[config.mk]
export PLATFORM = ihp-sg13g2
export DESIGN_NAME = cpu_sequencer
export DESIGN_NICKNAME = d
export VERILOG_FILES = /design/src/rtl/cpu_pkg.sv /design/src/rtl/stack_ptr.sv /design/src/rtl/cpu_sequencer.sv
export SDC_FILE = /design/constraint.sdc
export NUM_CORES = 1
export LEC_CHECK = 0
export BUFFER_PORTS_ARGS = -buffer_cell sg13g2_buf_4
export CAP_MARGIN = 0
export CORE_MARGIN = 25
export CORE_UTILIZATION = 54
export DETAILED_ROUTE_END_ITERATION = 7
export PLACE_DENSITY = 0.87
export SLEW_MARGIN = 20
export SYNTH_ARGS = -nofsm -noshare
export SYNTH_HDL_FRONTEND = slang
export SYNTH_HIERARCHICAL = 1
export SYNTH_SLANG_ARGS = --single-unit
export TNS_END_PERCENT = 1
[constraint.sdc]
create_clock -name clk -period 1.77 [get_ports clk]
set_input_delay 0.2655 -clock clk [delete_from_list [all_inputs] [get_ports clk]]
set_output_delay 0.2655 -clock clk [all_outputs]
set_load 0.02 [all_outputs]
[src/rtl/cpu_pkg.sv]
// Shared CPU definitions: sequencer state encoding, default address width,
// instruction opcodes used by the decoder, and the jump condition rule.
package cpu_pkg;

  localparam int ADDR_W_DEFAULT = 10;

  typedef enum logic [2:0] {
    S_IDLE   = 3'd0,
    S_FETCH  = 3'd1,
    S_DECODE = 3'd2,
    S_EXEC   = 3'd3,
    S_MEM    = 3'd4,
    S_HALT   = 3'd5
  } seq_state_t;

  // Opcode field (IR[15:12]) values shared with the combinational decoder.
  localparam logic [3:0] OP_NOP   = 4'h0;
  localparam logic [3:0] OP_HALT  = 4'h1;
  localparam logic [3:0] OP_LOAD  = 4'h2;
  localparam logic [3:0] OP_STORE = 4'h3;
  localparam logic [3:0] OP_PUSH  = 4'h4;
  localparam logic [3:0] OP_POP   = 4'h5;
  localparam logic [3:0] OP_COPY  = 4'h6;
  localparam logic [3:0] OP_LDC   = 4'h7;
  localparam logic [3:0] OP_ADD   = 4'h8;
  localparam logic [3:0] OP_SUB   = 4'h9;
  localparam logic [3:0] OP_AND   = 4'hA;
  localparam logic [3:0] OP_OR    = 4'hB;
  localparam logic [3:0] OP_SHL   = 4'hC;
  localparam logic [3:0] OP_SHR   = 4'hD;
  localparam logic [3:0] OP_CMP   = 4'hE;
  localparam logic [3:0] OP_JMP   = 4'hF;

  // neg/zero both clear means an unconditional jump.
  function automatic logic jump_taken(input logic neg, input logic zero,
                                      input logic flag_n, input logic flag_z);
    return (!neg && !zero) || (neg && flag_n) || (zero && flag_z);
  endfunction

endpackage

[src/rtl/stack_ptr.sv]
// Stack pointer register with push/pop update, pop address (sp+1) and a sticky
// wrap indicator; updates only on the committed memory edge.
module stack_ptr
  import cpu_pkg::*;
#(
  parameter int                ADDR_W    = ADDR_W_DEFAULT,
  parameter logic [ADDR_W-1:0] STACK_TOP = '1
) (
  input  logic              clk,
  input  logic              reset,
  input  logic              push,
  input  logic              pop,
  output logic [ADDR_W-1:0] sp,
  output logic [ADDR_W-1:0] pop_addr,
  output logic              stack_err
);

  assign pop_addr = sp + ADDR_W'(1);

  always_ff @(posedge clk) begin
    if (reset) begin
      sp        <= STACK_TOP;
      stack_err <= 1'b0;
    end else if (push) begin
      sp <= sp - ADDR_W'(1);
      if (sp == '0) stack_err <= 1'b1;
    end else if (pop) begin
      sp <= pop_addr;
      if (sp == '1) stack_err <= 1'b1;
    end
  end

endmodule

[src/rtl/cpu_sequencer.sv]
// Multi-cycle fetch/decode/execute/memory sequencer owning PC, SP and flags.
// Arbitrates the single memory port between instruction fetch and data access.
module cpu_sequencer
  import cpu_pkg::*;
#(
  parameter int                ADDR_W    = ADDR_W_DEFAULT,
  parameter logic [ADDR_W-1:0] RESET_PC  = '0,
  parameter logic [ADDR_W-1:0] STACK_TOP = '1
) (
  input  logic              clk,
  input  logic              reset,
  input  logic              run,
  input  logic              halt,
  input  logic              jump,
  input  logic              neg,
  input  logic              zero,
  input  logic              compare,
  input  logic              stack,
  input  logic              mem_read,
  input  logic              mem_write,
  input  logic              alu_enable,
  input  logic              reg_load,
  input  logic              constant,
  input  logic [ADDR_W-1:0] d_out,
  input  logic [ADDR_W-1:0] reg_val,
  input  logic              alu_neg,
  input  logic              alu_zero,
  input  logic              mem_ack,
  output logic              mem_req,
  output logic              mem_we,
  output logic [ADDR_W-1:0] mem_addr,
  output logic              ir_load,
  output logic              reg_we,
  output logic [ADDR_W-1:0] pc,
  output logic [ADDR_W-1:0] sp,
  output logic              flag_n,
  output logic              flag_z,
  output logic              halted,
  output logic              stack_err,
  output logic [2:0]        state
);

  seq_state_t        cur, nxt;
  logic [ADDR_W-1:0] pc_nxt;
  logic [ADDR_W-1:0] sp_pop_addr;
  logic              flag_ld;
  logic              is_push, is_pop;
  logic              push_commit, pop_commit;
  logic              ir_load_raw, reg_we_raw;

  assign is_push = stack & mem_write;
  assign is_pop  = stack & mem_read;

  stack_ptr #(
    .ADDR_W    (ADDR_W),
    .STACK_TOP (STACK_TOP)
  ) u_stack_ptr (
    .clk       (clk),
    .reset     (reset),
    .push      (push_commit),
    .pop       (pop_commit),
    .sp        (sp),
    .pop_addr  (sp_pop_addr),
    .stack_err (stack_err)
  );

  always_ff @(posedge clk) begin
    if (reset) begin
      cur    <= S_IDLE;
      pc     <= RESET_PC;
      flag_n <= 1'b0;
      flag_z <= 1'b0;
    end else begin
      cur <= nxt;
      pc  <= pc_nxt;
      if (flag_ld) begin
        flag_n <= alu_neg;
        flag_z <= alu_zero;
      end
    end
  end

  always_comb begin
    nxt         = cur;
    pc_nxt      = pc;
    flag_ld     = 1'b0;
    push_commit = 1'b0;
    pop_commit  = 1'b0;
    mem_req     = 1'b0;
    mem_we      = 1'b0;
    mem_addr    = pc;
    ir_load_raw = 1'b0;
    reg_we_raw  = 1'b0;
    unique case (cur)
      S_IDLE: if (run) nxt = S_FETCH;
      S_FETCH: begin
        mem_req = 1'b1;
        if (mem_ack) begin
          ir_load_raw = 1'b1;
          pc_nxt      = pc + ADDR_W'(1);
          nxt         = S_DECODE;
        end
      end
      S_DECODE: nxt = S_EXEC;
      S_EXEC: begin
        if (halt) begin
          nxt = S_HALT;
        end else begin
          flag_ld    = compare & alu_enable;
          // Loads write the register file from MEM, not here.
          reg_we_raw = alu_enable | (reg_load & ~mem_read);
          if (jump && jump_taken(neg, zero, flag_n, flag_z))
            pc_nxt = constant ? d_out : reg_val;
          nxt = (mem_read | mem_write) ? S_MEM : S_FETCH;
        end
      end
      S_MEM: begin
        mem_req = 1'b1;
        mem_we  = mem_write;
        if (is_push)     mem_addr = sp;
        else if (is_pop) mem_addr = sp_pop_addr;
        else             mem_addr = reg_val;
        if (mem_ack) begin
          reg_we_raw  = mem_read;
          push_commit = is_push;
          pop_commit  = is_pop;
          nxt         = S_FETCH;
        end
      end
      S_HALT: if (run) nxt = S_FETCH;
      default: nxt = S_IDLE;
    endcase
  end

  // A reset on the ack edge abandons the access, so the ack-qualified strobes are masked.
  assign ir_load = ir_load_raw & ~reset;
  assign reg_we  = reg_we_raw & ~reset;
  assign halted  = (cur == S_HALT);
  assign state   = cur;

endmodule

==> results of run 1 <==
## metal layers
metal | track usage [%] | vias up | routed length, um
Metal1 | - | 1293 | -
Metal2 | 20.24 | 1128 | 5983
Metal3 | 10.67 | 91 | 4163
Metal4 | 0.1410 | 0 | 489
Metal5 | 0 | - | 0
## cells by family after synthesis
logic type	after synthesis	synth area share, %
AO/OA/AOI/OAI	88	21.22
multiplexers	25	11.00
other	2	0.3519
buffers and inverters	26	5.982
AND/OR/NAND/NOR	115	25.64
XOR/XNOR	14	4.926
flip-flops	26	30.88
## power groups by stage
stage	Clock [mW]	Combinational [mW]	Sequential, mW
finish	0.246	0.210	0.777
global route	0.273	0.227	0.777
CTS	0.251	0.207	0.776
detailed placement	0	0.205	0.787
global placement	0	0.203	0.787
floorplan	0	0.113	0.791
## final cells by class
| type | count | share of cell area (%) |
|---|---|---|
| Inverter | 11 | 1.078 |
| Timing Repair Buffer | 106 | 24.35 |
| Clock inverter | 2 | 0.1961 |
| Clock buffer | 5 | 1.307 |
| Multi-Input combinational cell | 242 | 46.73 |
| Sequential cell | 26 | 22.94 |
| Tie cell | 26 | 3.399 |
## registers in the layout, summed over array words and instances, names as in the netlist
name and flops:
pc 10, u_stack_ptr/stack_err 1, state 3, flag_n 1, flag_z 1, u_stack_ptr/sp 10
## repair_timing
item                                    CTS  global route
hold buffers                              0             0
gates resized for setup                   1             6
pin swaps                                 1             1
setup buffers                             1             2
endpoints found under the setup margin    4             6
cloned                                    0             0
## worst min path at each step
stage / startpoint / to / depth (start not counted)
finish: reset / u_stack_ptr/stack_err / 2
detailed placement: u_stack_ptr/stack_err / u_stack_ptr/stack_err / 2
CTS: reset / u_stack_ptr/stack_err / 2
global route: reset / u_stack_ptr/stack_err / 2
floorplan: reset / u_stack_ptr/stack_err / 1
global placement: u_stack_ptr/stack_err / u_stack_ptr/stack_err / 2
## synth_stat cells (all sizes together) (8+ instances only)
library cell and instances:
a21oi 25, a22oi 26, and2 9, and3 8
buf 15, dfrbpq 26, inv 11, mux2 25
nand2 29, nand3 9, nor2 17, nor2b 11
o21ai 30, xnor2 8
==> results by stage, run 1 <==
Placed design:
- In this run, placement finished with an instance count of 408.
- Routability-driven placement finished with a final weighted congestion of 0.5121.
- Once detailed placement completed, the half-perimeter wirelength came to 8.909 mm.
- After detailed placement, the total cell area comes to 5421 um2.
- Before CTS, the worst setup slack after placement is 151.1 ps.
- The count of input and output buffers is 77.

Pwr:
- The power per unit of standard cell area is 222.0 nW/um2.
- IR analysis of the VDD net gives a maximum drop of 3142 uV.
- The power share of the sequential group is 63.0%.
- The design draws 1.232 mW.
- Of the total power, the share spent switching nets is 20.22%.
- Combinational logic burns 17.0% of the power.
- The clock network accounts for 20.0% of the total power.
- The internal power component is 0.9830 mW.
- Summed over all nets, the switching power comes to 0.2491 mW.
- In this run the static leakage power is 140.5 nW.

CTS:
- The H-tree was split into 2 levels.
- No sink is reached through more buffers than the 2 on the longest clock path.
- For the worst-skew pair, the clock arrives at the later sink with an insertion delay of 200 ps.
- The clock transition time at the flip-flop clock pins of the worst setup and hold paths is 60 ps.
- The number of clock sinks seen by CTS is 26.
- CTS placed an instance of buf_4 at the clock tree root.
- TritonCTS built the clock tree.
- Buffers inserted during clock tree synthesis total 5.

Timing:
- The shortest clock period the worst path allows after layout is 1675 ps.
- The aggregate negative setup slack is 0 ps.
- For this run, the top clock speed supported by timing is 596.9 MHz.
- The transition at the pin with the smallest max-transition slack is 228.8 ps.
- The worst hold slack after final layout is 197.7 ps.
- The final count of hold timing violations came to 0.
- Setup slack closes at 94.62 ps.
- The max-fanout violation count is 0.
- The clock arrives with 8.639 ps of skew.
- Dividing the final minimum period by the clock period gives 94.65%.
- Headroom to the max-slew limit came out at 90.87%.
- The number of max-slew violations in the final report came to 0.
- Setup violations remaining at the end of the flow were counted as 0.

Worst setup path:
- The worst setup path is captured at a primary output.
- The startpoint identified for the worst register-to-register timing path is state[2].
- By startpoint and endpoint, the worst setup path is classified as register to primary output.
- On the critical path the largest part of the delay comes from buffers and inverters.
- STA puts the critical path data arrival time at 1410 ps.
- The number of stages on the worst setup path is 9.
- Walking the worst path, the cells encountered are nand4_1 > buf_4 > nor3_2 > buf_1 > xor2_1 > a22oi_1 > o21ai_1 > mux2_1 > buf_4.
- The maximum single-stage delay on the critical path is 240 ps.
- STA classifies the critical path startpoint as a register.
- The capturing element of the worst setup path is mem_addr[8].
- The data required time at the worst endpoint is 1500 ps.
- The number of buffers and inverters on the critical path is 3.
- The reg-to-reg endpoint is u_stack_ptr/sp[7].
- Setup slack on the worst reg-to-reg path comes out at 170 ps.
- The standard cell with the maximum stage delay on the critical path is dfrbpq_1.
- The most numerous cell on the critical path is buf_4.
- The critical path starts at u_stack_ptr/sp[0].
- In this run the worst path has a maximum fanout of 6.
- Measured in cells, the most critical reg-to-reg path has a length of 7.

Yosys:
- The netlist area before placement is 4126 um2.
- The synthesized design spends more area on one cell type than any other, namely dfrbpq_1.
- The synthesized design devotes to its leading area cell type 30.88% of total area.
- By area the synthesized netlist is led by dfrbpq_1 31%, mux2_1 11%, a22oi_1 6.8%.
- In this run, distinct cell masters in the synthesized netlist total 34.
- During synthesis, Yosys emitted a total of 4 warnings.
- Synthesis produced 296 cells.
- The prevailing post-synth register cell is dfrbpq_1.
- The fraction of the yosys area taken by sequential cells is 30.88%.
- Counting flops and latches in the post-synthesis netlist gives 26.
- Averaged over all synthesized cells, the footprint is 13.94 um2.

Floorplanning:
- Pin placement for this block handled 78 I/O pins.
- The initial utilization of the core area, before any placement, comes to 57.11%.
- The die covers 18880 um2.
- The width of the die is 137.4 um.
- The initialized floorplan defines 22 standard-cell rows.
- The number of tap cells inserted is 0.
- Measured along the y axis, the die boundary spans 137.4 um.
- The placeable core area is 7225 um2.

Finish:
- With fillers left out, the area of the finished cells amounts to 5552 um2.
- In the final layout, flip-flops and latches occupy 1274 um2.
- The number of filler cells placed in the layout is 360.
- The antenna diode instance count is 0.
- The most common library cell in the layout ignoring fill and taps is buf_4.
- The final cell count without fillers is 418.
- The share of final-layout standard cells stronger than drive strength 1 is 23.44%.
- At the end of the flow the core is filled with cells to 76.85%.
- The area added between synthesis and finish is 34.56%.
- In the layout the commonest cells are 84 x buf_4, 30 x o21ai_1, 29 x nand2_1.
- The multi-input combinational cells in the finished layout cover a total of 2595 um2.
- The total number of nets in the final design is 455.

Detailed routing:
- The count of nets left with antenna violations once routing finished came out at 0.
- In the routed layout, each cell is associated on average with a via count of 6.010.
- For this block, the initial DRC count from the detailed router was 132.
- The iteration count of the initial detailed-routing pass is 4.
- The via count is 2512.
- The routed design has 10.64 mm of wire.
- The mean routed wirelength per cell is 25.44 um.
- For this run, design rule violations remaining after detail routing come to 0.

Global routing:
- The first global-routing pass estimated 16.30 mm of wire.
- Entering global routing, the biggest net connects 9 pins.
- The via count of the first global-routing pass is 2409.
- The initial antenna violation count came to 0.
- The overall fraction of global-route tracks in use is 7.488%.
- Global routing finished with a remaining overflow of 0.

Run status:
- The run finished with clean final reports.

Job:
- Across the run, the number of max-cap violations was 0.

Worst hold path:
- The path class of the lowest-slack min-delay path is primary input to register.
Power figures use the tool's default switching activity.
==> run 2: changes to the inputs <==
CORE_MARGIN = unset   (was 25)
CORE_UTILIZATION = 58   (was 54)
PLACE_DENSITY = 0.93   (was 0.87)
clock period = 2.1 ns   (was 1.77 ns; I/O delays follow)
==> results by stage, run 2 (synthesis results as in run 1) <==
Timing:
- The number of endpoints failing setup at the final stage is 0 (unchanged).
- The fraction of the cycle the final worst path needs is 90.38%.
- The shortest clock period the worst path allows after layout is 1898 ps.
- The worst-case clock skew is 7.513 ps (-1.126 ps).
- The aggregate negative setup slack is 0 ps (unchanged).
- The worst hold slack after final layout came to 265.1 ps (+67.39 ps).
- The number of max-slew violations in the final report came to 0 (unchanged).
- Setup repair after global routing left no endpoint under its margin.
- The max-fanout violation count is 0 (unchanged).
- The headroom to the max-slew limit is 91.20% (+0.33 points).
- The transition at the pin with the smallest max-transition slack is 220.6 ps (-8.191 ps).
- Derived from the worst setup path, the maximum achievable clock frequency is 526.9 MHz.
- The final count of hold timing violations is 0 (unchanged).

Placed design:
- The half-perimeter wire length after detailed placement is 8.476 mm (-4.9%).
- The placement-stage cell area is 5420 um2 (about the same).
- The count of input and output buffers is 77 (unchanged).
- The number of instances in the placed design is 408 (unchanged).
- The placer congestion estimate is 0.4726 (-7.7%).

Pwr:
- The largest voltage drop on the vdd net is 3532 uV (+12%).
- The power per unit of standard cell area came to 188.0 nW/um2 (-15%).
- The cell leakage power is 116.8 nW (-17%).
- The total power draw is 1.035 mW (-16%).

Detailed routing:
- The iteration count of the initial detailed-routing pass came to 4 (unchanged).
- The total wire length after detailed routing is 10.13 mm (-4.8%).
- The remaining antenna violation count is 0 (unchanged).
- The number of vias per cell is 6.137 (+2.1%).
- The final routed DRC violation total is 0 (unchanged).
- The violation count after the first detailed-route iteration is 138 (+4.5%).
- The mean routed wirelength per cell is 24.40 um (-4.1%).
- The via count is 2547 (+1.4%).

CTS:
- The number of buffers added by the clock tree synthesis step is 5 (unchanged).
- The post-CTS setup buffer count is 0 (-1).
- The clock transition time at the flip-flop clock pins of the worst setup and hold paths is 50 ps (about the same).
- The clock latency reported for the late side of the worst-skew pair came to 200 ps (about the same).
- The number of clock sinks seen by CTS is 26 (unchanged).
- The deepest level of the CTS H-tree came to 2 (unchanged).
- The number of buffers on the longest clock path is 2 (unchanged).
- The CTS tree is done.
- The buffer type at the clock tree root is buf_4.
- The number of cells upsized or downsized after cts is 0 (-1).
- The count of hold-fix buffers inserted at cts is 0 (unchanged).

Finish:
- The final cell count without fillers is 415 (-0.72%).
- In the layout the commonest cells are 82 x buf_4, 30 x o21ai_1, 29 x nand2_1.
- The area growth from synthesis to layout is 33.38%.
- The antenna diode instance count is 0 (unchanged).
- The most common library cell in the layout ignoring fill and taps is buf_4.
- The number of filler cells placed in the layout was 274 (-24%).
- The final cell area excluding filler cells is 5503 um2 (-0.88%).
- The share of final-layout standard cells stronger than drive strength 1 is 21.69% (-1.8 points).
- The total number of nets in the final design was 452 (-0.66%).
- The total area of multi-input combinational cells was 2591 um2 (-0.14%).
- The combined flip-flop and latch cell area came to 1274 um2 (unchanged).

Floorplanning:
- The starting utilization of the core area is 61.88% (+4.8 points).
- The die extent in y is 119.3 um (-13%).
- The number of tap cells inserted is 0 (unchanged).
- The number of top-level design ports is 78 (unchanged).
- The number of standard-cell rows in the floorplan is 21 (-4.5%).
- The width of the die came to 119.3 um (-13%).
- The placeable core area was 6668 um2 (-7.7%).
- The total die area was 14240 um2 (-25%).

Worst setup path:
- The critical path is of the register to primary output type.
- The maximum single-stage delay on the critical path is 260 ps (+20 ps).
- The register-to-register setup slack is 370 ps (+200 ps).
- The critical path goes through nor2b_1 > nor2b_1 > buf_1 > buf_1 > mux2_1 > buf_4.
- The data required time at the worst endpoint is 1780 ps (+280 ps).
- The worst setup path is captured at a primary output.
- The startpoint kind of the worst setup timing path is a register.
- The maximum fanout count along the critical path is 8 (+2).
- The standard cell with the maximum stage delay on the critical path is dfrbpq_1.
- The data arrival time of the worst path was 1580 ps (+170 ps).

Global routing:
- The total grt overflow is 0 (unchanged).
- The overall fraction of global-route tracks in use is 9.768% (+2.3 points).
- The wire length of the first global-routing pass is 15.65 mm (-4.0%).
- The via count of the first global-routing pass is 2443 (+1.4%).
- The initial antenna violation count is 0 (unchanged).
- The largest net degree at the start of global routing is 9 (unchanged).

Run status:
- The run finished with clean final reports.

Worst hold path:
- The path class of the lowest-slack min-delay path is primary input to register.

Job:
- The max-capacitance violation count is 0 (unchanged).
==> run 2: cell count changes in the layout (fill, tap and decap cells not counted) <==
| cell | delta |
|---|---|
| buf_2 | -5 |
| buf_4 | -2 |
| nor2b_2 | -1 |
| buf_1 | +4 |
| nor2b_1 | +1 |
==> run 2: layer usage <==
| layer | routed length, um | global-route usage, % | up-vias | share of wire (%) |
|---|---|---|---|---|
| Metal3 | 3856 | 13.19 | 122 | 38 |
| Metal2 | 5593 | 27.43 | 1133 | 55 |
| Metal5 | 0 | 0 | - | 0 |
| Metal4 | 676 | 0.2330 | 0 | 6.7 |
| Metal1 | - | - | 1292 | - |
==> run 2: layout make-up <==
cell class                 count  area share, %
tie                           26          3.429
multi-input combinational    242          47.08
clock inverter                 2         0.1978
sequential                    26          23.15
inverter                      11          1.088
clock buffer                   5          1.319
timing repair buffer         103          23.74
==> run 2: per-stage QoR <==
stage	util, %	worst slack, ps
after global placement	81.28	493.7
final	82.53	202.1
after CTS	82.53	216.4
after global routing	82.53	82.07
after floorplan	-	393.7
after detailed placement	81.28	410.6
==> run 2: where the power goes <==
part | internal (mW) | switching [mW] | total, mW
Combinational | 0.0882 | 0.0891 | 0.177
Sequential | 0.648 | 0.00543 | 0.654
Clock | 0.0911 | 0.112 | 0.204
==> run 2: worst max-delay path, delay by kind of cell (launching register included) <==
kind | cells | cell delay, ps
muxes | 1 | 210
buffers and inverters | 3 | 500
and+or+nand+nor | 2 | 420
DFF | 1 | 260
==> run 2: worst paths after layout <==
check / cells past startpoint / startpoint / endpoint
setup / recovery: 6 / state[2] / mem_addr[6]
hold reg to reg: 2 / pc[9] / pc[9]
hold / removal: 2 / reset / u_stack_ptr/stack_err
setup reg to reg: 7 / state[2] / u_stack_ptr/sp[7]
